--- src/rtl/grf_wport_arbiter_pkg.sv ---
// Shared definitions for the GRF write-port arbiter and its MDU result FIFO.
package grf_wport_arbiter_pkg;

    localparam logic [4:0] GRF_ZERO             = 5'd0;
    localparam int         DEFAULT_DEPTH        = 2;
    localparam int         DEFAULT_STARVE_LIMIT = 4;
    localparam int         ENTRY_W              = 69;

    // One queued MDU result: destination register, write data and the PC of the producer
    typedef struct packed {
        logic [4:0]  a3;
        logic [31:0] wd;
        logic [31:0] pc;
    } wbEntry_t;

    // Which source owns the GRF write port in the current cycle
    typedef enum logic [1:0] {
        GRANT_NONE,
        GRANT_W,
        GRANT_FIFO
    } grantSel_t;

endpackage

--- src/rtl/grf_wport_arbiter_fifo.sv ---
// Small circular FIFO holding MDU results until the GRF write port is free.
module grf_wb_fifo
    import grf_wport_arbiter_pkg::*;
#(
    parameter int DEPTH = DEFAULT_DEPTH
) (
    input  logic               clk,
    input  logic               reset,
    input  logic               i_push,
    input  logic [ENTRY_W-1:0] i_entry,
    input  logic               i_pop,
    output logic [ENTRY_W-1:0] o_head,
    output logic               o_full,
    output logic               o_empty
);

    localparam int PTR_W = $clog2(DEPTH);
    localparam int CNT_W = PTR_W + 1;

    logic [ENTRY_W-1:0] r_mem [DEPTH];
    logic [PTR_W-1:0]   r_wrPtr;
    logic [PTR_W-1:0]   r_rdPtr;
    logic [CNT_W-1:0]   r_count;
    logic               w_doPush;
    logic               w_doPop;

    assign o_full   = (r_count == CNT_W'(DEPTH));
    assign o_empty  = (r_count == '0);
    assign w_doPush = i_push && !o_full;
    assign w_doPop  = i_pop && !o_empty;
    assign o_head   = r_mem[r_rdPtr];

    // Storage needs no reset: the count alone decides which slots are meaningful
    always_ff @(posedge clk) begin
        if (w_doPush) begin
            r_mem[r_wrPtr] <= i_entry;
        end
    end

    // Pointers wrap naturally since DEPTH is a power of two; the count separates full from empty
    always_ff @(posedge clk or posedge reset) begin
        if (reset) begin
            r_wrPtr <= '0;
            r_rdPtr <= '0;
            r_count <= '0;
        end else begin
            if (w_doPush) begin
                r_wrPtr <= r_wrPtr + 1'b1;
            end
            if (w_doPop) begin
                r_rdPtr <= r_rdPtr + 1'b1;
            end
            if (w_doPush && !w_doPop) begin
                r_count <= r_count + 1'b1;
            end else if (w_doPop && !w_doPush) begin
                r_count <= r_count - 1'b1;
            end
        end
    end

endmodule

--- src/rtl/grf_wport_arbiter.sv ---
// Shares the GRF write port between the W stage and queued MDU results, tracks
// per-register pending MDU writes for decode stalls, and holds W when the queue starves.
module grf_wport_arbiter
    import grf_wport_arbiter_pkg::*;
#(
    parameter int DEPTH        = DEFAULT_DEPTH,
    parameter int STARVE_LIMIT = DEFAULT_STARVE_LIMIT
) (
    input  logic        clk,
    input  logic        reset,
    input  logic        w_we,
    input  logic [4:0]  w_a3,
    input  logic [31:0] w_wd,
    input  logic [31:0] w_pc,
    output logic        w_hold,
    input  logic        md_issue,
    input  logic [4:0]  md_issue_a3,
    input  logic        md_valid,
    input  logic [4:0]  md_a3,
    input  logic [31:0] md_wd,
    input  logic [31:0] md_pc,
    output logic        md_ready,
    input  logic [4:0]  rs_a,
    input  logic [4:0]  rt_a,
    output logic        stall,
    output logic        grf_we,
    output logic [4:0]  grf_a3,
    output logic [31:0] grf_wd,
    output logic [31:0] grf_pc
);

    localparam int STARVE_W = $clog2(STARVE_LIMIT + 1);
    localparam int PEND_W   = $clog2(DEPTH + 1);

    logic               w_fifoPush;
    logic               w_fifoPop;
    logic               w_fifoFull;
    logic               w_fifoEmpty;
    logic [ENTRY_W-1:0] w_headRaw;
    wbEntry_t           w_head;
    wbEntry_t           w_pushEntry;
    grantSel_t          w_grant;
    logic               w_holdReq;
    logic [31:0]        w_pendInc;
    logic [31:0]        w_pendDec;

    logic [STARVE_W-1:0] r_starve;
    logic [PEND_W-1:0]   r_pend [32];

    assign w_pushEntry = {md_a3, md_wd, md_pc};
    assign w_head      = w_headRaw;

    grf_wb_fifo #(
        .DEPTH (DEPTH)
    ) u_fifo (
        .clk     (clk),
        .reset   (reset),
        .i_push  (w_fifoPush),
        .i_entry (w_pushEntry),
        .i_pop   (w_fifoPop),
        .o_head  (w_headRaw),
        .o_full  (w_fifoFull),
        .o_empty (w_fifoEmpty)
    );

    // The starve counter can only reach the limit while the FIFO still holds its entry
    assign w_holdReq = !reset && (r_starve == STARVE_W'(STARVE_LIMIT));
    assign w_hold    = w_holdReq;

    // md_ready looks only at the registered fill level, so a same-cycle pop never frees a slot early
    assign md_ready   = !reset && !w_fifoFull;
    assign w_fifoPush = md_valid && md_ready;
    assign w_fifoPop  = (w_grant == GRANT_FIFO);

    // W wins unless it targets $0 or is being held; otherwise a non-empty FIFO drains
    always_comb begin
        w_grant = GRANT_NONE;
        if (!reset) begin
            if (w_we && (w_a3 != GRF_ZERO) && !w_holdReq) begin
                w_grant = GRANT_W;
            end else if (!w_fifoEmpty) begin
                w_grant = GRANT_FIFO;
            end
        end
    end

    // Drive the GRF port from the winner; a popped $0 entry consumes the slot without writing
    always_comb begin
        grf_we = 1'b0;
        grf_a3 = '0;
        grf_wd = '0;
        grf_pc = '0;
        case (w_grant)
            GRANT_W: begin
                grf_we = 1'b1;
                grf_a3 = w_a3;
                grf_wd = w_wd;
                grf_pc = w_pc;
            end
            GRANT_FIFO: begin
                grf_we = (w_head.a3 != GRF_ZERO);
                grf_a3 = w_head.a3;
                grf_wd = w_head.wd;
                grf_pc = w_head.pc;
            end
            default: begin
                grf_we = 1'b0;
            end
        endcase
    end

    // Count consecutive cycles the queued head loses to W; any pop or an empty queue restarts it
    always_ff @(posedge clk or posedge reset) begin
        if (reset) begin
            r_starve <= '0;
        end else if (w_fifoPop || w_fifoEmpty) begin
            r_starve <= '0;
        end else if (w_grant == GRANT_W) begin
            r_starve <= r_starve + 1'b1;
        end
    end

    // One-hot increment/decrement requests per register; $0 is never tracked
    always_comb begin
        w_pendInc = '0;
        w_pendDec = '0;
        if (md_issue && (md_issue_a3 != GRF_ZERO)) begin
            w_pendInc[md_issue_a3] = 1'b1;
        end
        if (w_fifoPop && (w_head.a3 != GRF_ZERO)) begin
            w_pendDec[w_head.a3] = 1'b1;
        end
    end

    // Pending counters saturate at DEPTH and floor at zero; an issue and a drain to one register cancel
    always_ff @(posedge clk or posedge reset) begin
        if (reset) begin
            for (int r = 0; r < 32; r++) begin
                r_pend[r] <= '0;
            end
        end else begin
            for (int r = 1; r < 32; r++) begin
                if (w_pendInc[r] && !w_pendDec[r]) begin
                    if (r_pend[r] != PEND_W'(DEPTH)) begin
                        r_pend[r] <= r_pend[r] + 1'b1;
                    end
                end else if (w_pendDec[r] && !w_pendInc[r]) begin
                    if (r_pend[r] != '0) begin
                        r_pend[r] <= r_pend[r] - 1'b1;
                    end
                end
            end
        end
    end

    assign stall = !reset &&
                   (((rs_a != GRF_ZERO) && (r_pend[rs_a] != '0)) ||
                    ((rt_a != GRF_ZERO) && (r_pend[rt_a] != '0)));

endmodule

--- config.mk ---
export PLATFORM = ihp-sg13g2
export DESIGN_NAME = grf_wport_arbiter
export DESIGN_NICKNAME = d
export VERILOG_FILES = /design/src/rtl/grf_wport_arbiter_pkg.sv /design/src/rtl/grf_wport_arbiter_fifo.sv /design/src/rtl/grf_wport_arbiter.sv
export SDC_FILE = /design/constraint.sdc
export NUM_CORES = 1
export LEC_CHECK = 0
export BUFFER_PORTS_ARGS = -buffer_cell sg13g2_buf_2
export CAP_MARGIN = 20
export CORE_UTILIZATION = 55
export DETAILED_ROUTE_END_ITERATION = 8
export GPL_TIMING_DRIVEN = 0
export HOLD_SLACK_MARGIN = 0.05
export PLACE_DENSITY = 0.78
export SYNTH_ARGS = -nofsm -noshare
export SYNTH_HDL_FRONTEND = slang
export SYNTH_SLANG_ARGS = --single-unit
--- constraint.sdc ---
create_clock -name clk -period 3.3 [get_ports clk]
set_input_delay 0 -clock clk [delete_from_list [all_inputs] [get_ports clk]]
set_output_delay 0 -clock clk [all_outputs]
set_load 0.05 [all_outputs]
==> results of run 1 <==
per-layer routing:
metal   GRT usage [%]  up-vias
Metal1              -     5416
Metal2           30.5     4869
Metal3           17.8      362
Metal4          0.554        2
Metal5              0        -
power by group:
part           switching [mW]  internal (mW)
combinational            1.60           1.56
sequential              0.450           4.86
clock                   0.719           1.34
total                    2.77           7.76
cell families (layout without fill, tap and decap cells):
family,Yosys count,after routing
buf+inv,192,577
xor+xnor,6,6
flops,207,207
compound gates,203,203
simple gates,397,397
mux,223,223
other cells,1,138
stage by stage:
| stage | total power [mW] | instances | area, sq um | setup slack (ns) | hold WS (ns) |
|---|---|---|---|---|---|
| 6_report | 10.5 | 1751 | 27500 | 0.762 | 0.103 |
| 2_1_floorplan | 7.48 | 1366 | 22500 | 1.40 | 0.0956 |
| 5_1_grt | 11.0 | 1751 | 27500 | 0.562 | 0.107 |
| 3_3_place_gp | 8.21 | 1582 | 24500 | 0.594 | 0.173 |
| 3_5_place_dp | 8.38 | 1645 | 24900 | 1.08 | 0.190 |
| 4_1_cts | 10.5 | 1751 | 27500 | 0.742 | 0.0704 |
layout make-up:
type,count,share of cell area (%)
flip-flops and latches,207,36.9
multi-input cells,829,36.8
repair buffers,351,13.1
clock buffers,33,5.05
tie cells,138,3.64
plain buffers,85,2.40
inverters,107,2.12
clock inverters,1,0.0198
state kept, by name, indices dropped and copies added, names as in the netlist:
signal	flops
u_fifo.r_wrPtr	1
u_fifo.r_rdPtr	1
u_fifo.r_mem	138
u_fifo.r_count	2
r_starve	3
r_pend	62
path summary, 6_finish.rpt:
check                                    start           endpoint  slack (ns)  cells after the start
worst max-delay path            u_fifo.r_rdPtr         grf_pc[27]        0.76                     12
worst min-delay path            md_issue_a3[1]         r_pend[25]        0.10                      5
worst min register to register  u_fifo.r_wrPtr     u_fifo.r_wrPtr        0.30                      1
min in group asynchronous                reset          r_pend[6]        0.50                      4
max in group asynchronous                reset  u_fifo.r_count[0]        2.19                      6
worst max register to register  u_fifo.r_rdPtr     u_fifo.r_rdPtr        1.32                      9
critical path: stages (launching register included):
cell      delay, ns
dfrbpq_1       0.20
buf_8          0.08
buf_1          0.14
buf_2          0.16
buf_1          0.24
buf_1          0.17
buf_1          0.25
buf_1          0.20
buf_1          0.26
mux2_1         0.25
a22oi_1        0.10
inv_1          0.05
buf_2          0.14
layout by cell type (no fill, tap or decap):
cell type and n:
inv_1 108, or4_1 1, buf_16 28, nand3_1 27, a21o_1 5, nor3_2 3, nand3b_1 11, mux2_1 217
nor2_1 79, dlygate4sd3_1 72, and3_1 33, nand2_1 38, o21ai_1 18, nand2b_1 56, and2_1 41, nand4_1 8
and4_1 1, dfrbpq_1 207, a22oi_1 102, buf_4 2, or2_1 10, a21oi_1 41, nor4_1 7, nor2_2 1
xnor2_1 4, xor2_1 2, buf_8 6, buf_2 223, nor3_1 38, tiehi 138, nor4_2 2, mux4_1 6
a21oi_2 3, a221oi_1 34, nor2b_1 41, buf_1 138
timing repair:
| item | 4_1_cts | 5_1_grt |
|---|---|---|
| gates resized for setup | 0 | 0 |
| hold endpoints to repair | 145 | 0 |
| hold buffers | 72 | 0 |
| endpoints found under the setup margin | 0 | 0 |
==> flow_metrics.tcl, run 1 <==
set metrics [dict create \
    synthTopCellsByCount "217 x mux2_1, 207 x dfrbpq_1, 107 x inv_1" \
    grt_antenna_before_repair 0 \
    finalSetupViolCount 0 \
    cts.sinks 207 \
    grt_usage_pct 11.9 \
    syn_to_final_growth_pct 27.8 \
    cts_made_buffers 31 \
    yosys.area_share.simple_pct 16.9 \
    place.gp.congestion 0.582 \
    finalCriticalPeriod_ns 2.54 \
    startpoint_type "register" \
    fill_cells 1629 \
    critPathRequiredTime_ns 3.30 \
    fin_skew_ns 0.0165 \
    period_share_pct 76.9 \
    dr.pass1.iters 4 \
    grt_pass1_wl_um 75400 \
    drt-metal2-wl_um 26400 \
    final_core_util_pct 72.3 \
    drive_above_1_share_pct 15.3 \
    slew_headroom_pct 79.8 \
    cp_max_fo 8 \
    synth_area_sq_um 21500 \
    ant_nets 0 \
    ys_seq_area_share_pct 47.1 \
    worstPathArrival_ns 2.54 \
    postCtsSetupBuffers 0 \
    powerDensity_nw_per_um2 383 \
    synth_area_leaders "dfrbpq_1 47%, mux2_1 18%, a22oi_1 5.1%, inv_1 2.7%, nor2_1 2.7%" \
    setup_tns_ns 0 \
    cts_root_buffer "buf_8" \
    first_iter_violations 677 \
    worst_ir_drop_vdd_mv 6.13 \
    synth_compound_area_share_pct 10.4 \
    synth-seq-cells 207 \
    diodes 0 \
    drcViolationCount 0 \
    wl_per_cell_um 28.5 \
    drt-total-wl_um 49900 \
    io_buffers 216 \
    crit_type "register to primary output" \
    wl_metal4_um 2530 \
    cts_tree "built" \
    fin_nets 1908 \
    syn-instance-count 1229 \
    dr_wl_metal3_um 21000 \
    die_area_sq_um 54200 \
    synth_xor_area_share_pct 0.405 \
    tightest_slew_ns 0.506 \
    rsz0062_at_grt "false" \
    synth_top_area_share_pct 47.1 \
    initial_core_util_pct 56.6 \
    ios 231 \
    top_layer_used "Metal5" \
    ys.flop_type "dfrbpq_1" \
    h-tree-depth 2 \
    synth_area_leader_cell "dfrbpq_1" \
    die_w_um 233 \
    fmax_mhz 394 \
    drv_fanout 0 \
    syn_avg_cell_area_sq_um 17.5 \
    hold_viol_final 0 \
    coreArea_sq_um 38000 \
    grt_max_degree 9 \
    maxCapViolCount 0 \
    yosysWarningCount 1 \
    multi_input_area_sq_um 10100 \
    grt_pass1_vias 10700 \
    cts.path.max_buffers 3 \
    overflow 0 \
    hold_class "input pin to register" \
    muxShareOfSynthArea_pct 19.4 \
    synth_comb_area_leader "multiplexers" \
    dr_total_vias 10600 \
    die_y_um 233 \
    critPathCaptureType "primary output" \
    p_leak_nw 869 \
    rows 51 \
    status "complete, no violations" \
    clk_latency_ns 0.31 \
    tap-cell-count 0 \
    clkTransAtPathRegs_ns 0.03 \
    slew_viol_final 0 \
    synth.most_common_cell "mux2_1" \
    register_area_sq_um 10100 \
    avgViaCountPerCell 6.08 \
    synth.distinct_cells 34 \
    hpwl_um 38400 \
]
Power figures use the tool's default switching activity.
==> inputs of run 2 (changes only) <==
--- a/config.mk
+++ b/config.mk
@@ -5,6 +5,7 @@
 export SDC_FILE = /design/constraint.sdc
 export NUM_CORES = 1
 export LEC_CHECK = 0
+export ABC_AREA = 1
 export BUFFER_PORTS_ARGS = -buffer_cell sg13g2_buf_2
 export CAP_MARGIN = 20
 export CORE_UTILIZATION = 55
==> constraint.sdc (replaced) <==
create_clock -name clk -period 2.6 [get_ports clk]
set_input_delay 0 -clock clk [delete_from_list [all_inputs] [get_ports clk]]
set_output_delay 0 -clock clk [all_outputs]
set_load 0.05 [all_outputs]
==> flow_metrics.tcl, run 2 <==
set metrics [dict create \
    place_ws_ns 0.378 \
    critical_path.cell_chain "dlygate4sd3_1 > buf_4 > inv_1 > buf_1 > buf_1 > nand3_1 > buf_1 > buf_4 > buf_2 > buf_1 > buf_1 > buf_1 > buf_1 > o21ai_1 > buf_2" \
    ys.flop_type "dfrbpq_1" \
    cts.path.max_buffers 3 \
    coreArea_sq_um 37900 \
    finalSetupViolCount 0 \
    worst_ir_drop_vdd_mv 11.7 \
    die_w_um 233 \
    slowest_delay_ns 0.37 \
    grt_pass1_wl_um 81500 \
    synth.most_common_cell "nand2_1" \
    wl_per_cell_um 25.4 \
    grt_antenna_before_repair 0 \
    p_leak_nw 827 \
    rsz0062_at_grt "false" \
    die_y_um 233 \
    overflow 0 \
    place_area_sq_um 25000 \
    slew_headroom_pct 83.8 \
    syn-instance-count 1574 \
    largest-register "u_fifo.r_mem" \
    numPlacedInstances 2013 \
    drive_above_1_share_pct 13.8 \
    fmax_mhz 415 \
    crit_type "input pin to primary output" \
    syn_avg_cell_area_sq_um 13.6 \
    cp-endpoint "grf_pc[25]" \
    path_common_cell "buf_1" \
    grt_usage_pct 12.8 \
    synth_area_leader_cell "dfrbpq_1" \
    status "complete, no violations" \
    clk_latency_ns 0.31 \
    hold_viol_final 0 \
    clkTransAtPathRegs_ns 0.03 \
    fin_skew_ns 0.00882 \
    yosysWarningCount 1 \
    synth_area_sq_um 21500 \
    place.gp.congestion 0.575 \
    layout.cells.non_filler 2121 \
    grt_max_degree 9 \
    drt-total-wl_um 53800 \
    cts.sinks 207 \
    layout_commonest_cell "nand2_1" \
    startpoint_type "input pin" \
    synth_area_leaders "dfrbpq_1 47%, nand2_1 13%, o21ai_1 13%, inv_1 4.3%, nand2b_1 3.6%" \
    syn_to_final_growth_pct 28.9 \
    synth_top_area_share_pct 47.3 \
    critical_path.startpoint "reset" \
    reg_top3 "u_fifo.r_mem: 138 flops, r_pend: 62 flops, r_starve: 3 flops" \
    critPathRequiredTime_ns 2.60 \
    synthTopCellsByCount "388 x nand2_1, 302 x o21ai_1, 207 x dfrbpq_1" \
    cts_root_buffer "buf_8" \
    powerDensity_nw_per_um2 480 \
    setup_slack_ns 0.192 \
    diodes 0 \
    globalRoutemetal2Util_pct 33.7 \
    busiest_layer "Metal2" \
    rr_endpoint "r_pend[31]" \
    switching_power_mw 3.97 \
    h-tree-depth 2 \
    cp_max_fo 8 \
    dr_wl_metal3_um 21600 \
    dr.pass1.iters 5 \
    tightest_slew_ns 0.406 \
    fin_nets 2278 \
    gr-usage-metal3_pct 18.2 \
    pwr-share-comb_pct 30.1 \
    io_buffers 225 \
    avgViaCountPerCell 5.83 \
    p_sw_share_pct 29.9 \
    ios 231 \
    synth.distinct_cells 32 \
    r2r-start "u_fifo.r_rdPtr" \
    hpwl_um 41800 \
    drv_fanout 0 \
    worstRegToRegCells 15 \
    die_area_sq_um 54100 \
    wl_metal4_um 3640 \
    initial_core_util_pct 56.6 \
    synth-seq-cells 207 \
    cts_tree "built" \
    ant_nets 0 \
    period_share_pct 92.6 \
    r2r_slack_ns 0.36 \
    critPathCaptureType "primary output" \
    power_frac_seq_pct 50.1 \
    cpMaxStageDelayCell "dlygate4sd3_1" \
    tap-cell-count 0 \
    first_iter_violations 880 \
    ys_seq_area_share_pct 47.3 \
    drt-metal2-wl_um 28500 \
    worstPathArrival_ns 2.41 \
    hold_class "input pin to register" \
    rows 51 \
    finalCriticalPeriod_ns 2.41 \
    grtUsagemetal4_pct 0.925 \
    grt_pass1_vias 12000 \
    cts_made_buffers 31 \
    clkPwrFrac_pct 19.9 \
    internal-power_mw 9.30 \
    drcViolationCount 0 \
    slew_viol_final 0 \
    final_cell_area_sq_um 27700 \
    mostFrequentLayoutCells "388 x nand2_1, 302 x o21ai_1, 226 x buf_2" \
    dr_total_vias 12400 \
    largest_register_ff_count 138 \
    maxCapViolCount 0 \
    final_core_util_pct 72.9 \
]
run 2: changes by cell type after synthesis, sizes merged, moves of 64 or more:
cell / delta
a22oi: -96
inv: +64
nand2: +359
o21ai: +284
mux2: -216
run 2: timing repair:
action,in CTS,in global routing
endpoints found under the hold margin,142,0
endpoints found under the setup margin,0,8
hold buffers,74,0
resized for setup,0,1
setup buffers,0,0
run 2: worst max-delay path, delay by kind of cell:
family                 cells  cell delay [ns]
buffers and inverters     13             2.16
AO/OA/AOI/OAI              1             0.14
AND/OR/NAND/NOR            1             0.12
run 2: worst min-delay path by stage:
stage	endpoint	start	cells past startpoint
after floorplan	u_fifo.r_mem[1][0]	md_pc[0]	2
after global placement	u_fifo.r_mem[0][5]	md_pc[5]	3
after detailed placement	u_fifo.r_mem[1][5]	md_pc[5]	3
after CTS	r_pend[29]	md_issue_a3[1]	5
after global routing	r_pend[29]	md_issue_a3[1]	5
final	r_pend[28]	md_issue_a3[1]	6
run 2: per-stage QoR:
step,TNS (ns),total power [mW],hold WS (ns)
floorplan,0,9.19,0.124
global placement,-13.74,10.2,0.192
detailed placement,0,10.5,0.196
CTS,0,13.2,0.0671
global route,0,13.9,0.0785
finish,0,13.3,0.0912
run 2: power by group through the flow:
| stage | logic, mW | registers [mW] | clock network, mW |
|---|---|---|---|
| final | 3.99 | 6.64 | 2.63 |
| after global routing | 4.38 | 6.74 | 2.74 |
| after CTS | 3.95 | 6.64 | 2.64 |
| after detailed placement | 3.86 | 6.66 | 0 |
| after global placement | 3.62 | 6.62 | 0 |
| after floorplan | 2.67 | 6.52 | 0 |
run 2: layout make-up:
cell class	count	area [sq um]
Buffer	72	608
Timing Repair Buffer	376	3810
Clock inverter	1	5.44
Clock buffer	33	1390
Fill cell	1801	10300
Inverter	171	934
Tie cell	138	1000
Sequential cell	207	10100
Multi-Input combinational cell	1123	9770
run 2: kinds of logic after synthesis:
kind of cell	Yosys count	synth area share, %
other	1	0.0338
and+or+nand+nor	709	26.6
xor gates and xnor gates	46	3.11
AOI/OAI and AO/OA	367	15.7
muxes	1	0.0846
DFF	207	47.3
buffers and inverters	243	7.19
run 2: per-layer routing:
layer	vias to the layer above	part of all wire, %
Metal2	5664	53
Metal5	-	0.11
Metal4	8	6.8
Metal3	501	40
Metal1	6195	-
==> inputs of run 3 (changes only) <==
--- a/config.mk
+++ b/config.mk
@@ -12,7 +12,9 @@
 export DETAILED_ROUTE_END_ITERATION = 8
 export GPL_TIMING_DRIVEN = 0
 export HOLD_SLACK_MARGIN = 0.05
+export MAX_ROUTING_LAYER = Metal4
 export PLACE_DENSITY = 0.78
 export SYNTH_ARGS = -nofsm -noshare
 export SYNTH_HDL_FRONTEND = slang
 export SYNTH_SLANG_ARGS = --single-unit
+export TNS_END_PERCENT = 1
==> flow_metrics.tcl, run 3 (same netlist as run 2, synthesis figures left out) <==
set metrics [dict create \
    cts.sinks 207 \
    globalRoutemetal2Util_pct 33.6 \
    busiest_layer "Metal2" \
    final_core_util_pct 72.9 \
    min_path_cells 6 \
    drive_above_1_share_pct 13.8 \
    hpwl_um 41800 \
    tightest_slew_ns 0.431 \
    cp_max_fo 8 \
    cts_root_buffer "buf_8" \
    drv_fanout 0 \
    grt_usage_pct 17.7 \
    wl_per_cell_um 25.4 \
    ios 231 \
    overflow 0 \
    ant_nets 0 \
    slowest_delay_ns 0.37 \
    drcViolationCount 0 \
    clk_latency_ns 0.31 \
    period_share_pct 92.7 \
    clkTransAtPathRegs_ns 0.03 \
    total_power_mw 13.3 \
    layout.cells.non_filler 2121 \
    multi_input_area_sq_um 9770 \
    avgViaCountPerCell 5.79 \
    cpMaxStageDelayCell "dlygate4sd3_1" \
    finalSetupViolCount 0 \
    slew_headroom_pct 82.8 \
    grt_antenna_before_repair 0 \
    drt-total-wl_um 53800 \
    cp-endpoint "grf_pc[21]" \
    status "complete, no violations" \
    largest_register_ff_count 138 \
    crit_type "input pin to primary output" \
    r2r_slack_ns 0.39 \
    grt_pass1_wl_um 81700 \
    hold_viol_final 0 \
    initial_core_util_pct 56.6 \
    mostFrequentLayoutCells "388 x nand2_1, 302 x o21ai_1, 226 x buf_2" \
    hold_class "input pin to register" \
    critPathCaptureType "primary output" \
    place.gp.congestion 0.721 \
    critical_path.cell_chain "dlygate4sd3_1 > buf_4 > inv_1 > buf_1 > buf_1 > nand3_1 > buf_1 > buf_4 > buf_2 > buf_1 > buf_1 > buf_1 > buf_1 > o21ai_1 > buf_2" \
    finalCriticalPeriod_ns 2.41 \
    worstRegToRegCells 15 \
    register_area_sq_um 10100 \
    place_ws_ns 0.378 \
    fin_nets 2278 \
    rsz0062_at_grt "false" \
    setup_slack_ns 0.190 \
    grt_max_degree 9 \
    die_area_sq_um 54100 \
    slew_viol_final 0 \
    coreArea_sq_um 37900 \
    dr.pass1.iters 5 \
    r2r-start "u_fifo.r_rdPtr" \
    gr-usage-metal3_pct 18.1 \
    grtUsagemetal4_pct 1.13 \
    fin_skew_ns 0.0102 \
    postCtsSetupBuffers 0 \
    dr_total_vias 12300 \
    path_common_cell "buf_1" \
    die_w_um 233 \
    startpoint_type "input pin" \
    reg_top3 "u_fifo.r_mem: 138 flops, r_pend: 62 flops, r_starve: 3 flops" \
    largest-register "u_fifo.r_mem" \
    fill_cells 1801 \
    p_leak_nw 827 \
    die_y_um 233 \
    cts_tree "built" \
    numPlacedInstances 2013 \
    tap-cell-count 0 \
    cts_made_buffers 31 \
    critPathRequiredTime_ns 2.60 \
    first_iter_violations 800 \
    io_buffers 225 \
    maxCapViolCount 0 \
    rr_endpoint "r_pend[31]" \
    fmax_mhz 415 \
    worst_ir_drop_vdd_mv 11.7 \
    worstPathArrival_ns 2.41 \
    layout_commonest_cell "nand2_1" \
    h-tree-depth 2 \
    syn_to_final_growth_pct 28.9 \
    critical_path.startpoint "reset" \
    setup_tns_ns 0 \
    rows 51 \
    grt_pass1_vias 12100 \
    cts.path.max_buffers 3 \
    diodes 0 \
    powerDensity_nw_per_um2 480 \
]
[run 3: cell counts in the layout (fill, tap and decap cells not counted)]
No cell type changed its count.
[run 3: what timing repair did]
item / in CTS / in global routing
endpoints found under the hold margin: 142 / 0
setup endpoints to repair: 0 / 8
resized for setup: 0 / 1
hold buffers: 74 / 0
[run 3: area by class of cell]
| class | instances | area share [%] |
|---|---|---|
| flip-flops and latches | 207 | 36.7 |
| multi-input cells | 1123 | 35.3 |
| repair buffers | 376 | 13.8 |
| clock buffers | 33 | 5.02 |
| tie cells | 138 | 3.62 |
| inverters | 171 | 3.38 |
| plain buffers | 72 | 2.20 |
| clock inverters | 1 | 0.0197 |
[run 3: how the worst min path moves through the flow]
stage / from / end
floorplan: md_pc[0] / u_fifo.r_mem[1][0]
global placement: md_pc[5] / u_fifo.r_mem[0][5]
detailed placement: md_pc[5] / u_fifo.r_mem[1][5]
CTS: md_issue_a3[1] / r_pend[29]
global route: md_issue_a3[1] / r_pend[29]
finish: md_issue_a3[1] / r_pend[28]
[run 3: worst max-delay path: cells and delay by family]
| family | cells | cell delay (ns) |
|---|---|---|
| compound gates | 1 | 0.14 |
| buf+inv | 13 | 2.15 |
| simple gates | 1 | 0.11 |
[run 3: power breakdown]
group	switching [mW]	total (mW)	internal, mW
sequential	0.492	6.65	6.15
clock	0.936	2.63	1.70
combinational	2.55	3.99	1.45
total	3.98	13.3	9.30
[run 3: metal layers]
layer / share of wire [%] / wire, um
Metal5: 0 / 0
Metal4: 6.8 / 3650
Metal3: 40 / 21600
Metal2: 53 / 28600
[run 3: per-stage QoR]
stage                     instance area, sq um  hold slack (ns)
after global routing                     27700           0.0794
after CTS                                27700           0.0671
final                                    27700           0.0909
after floorplan                          22400            0.124
after detailed placement                 25000            0.196
after global placement                   24500            0.192
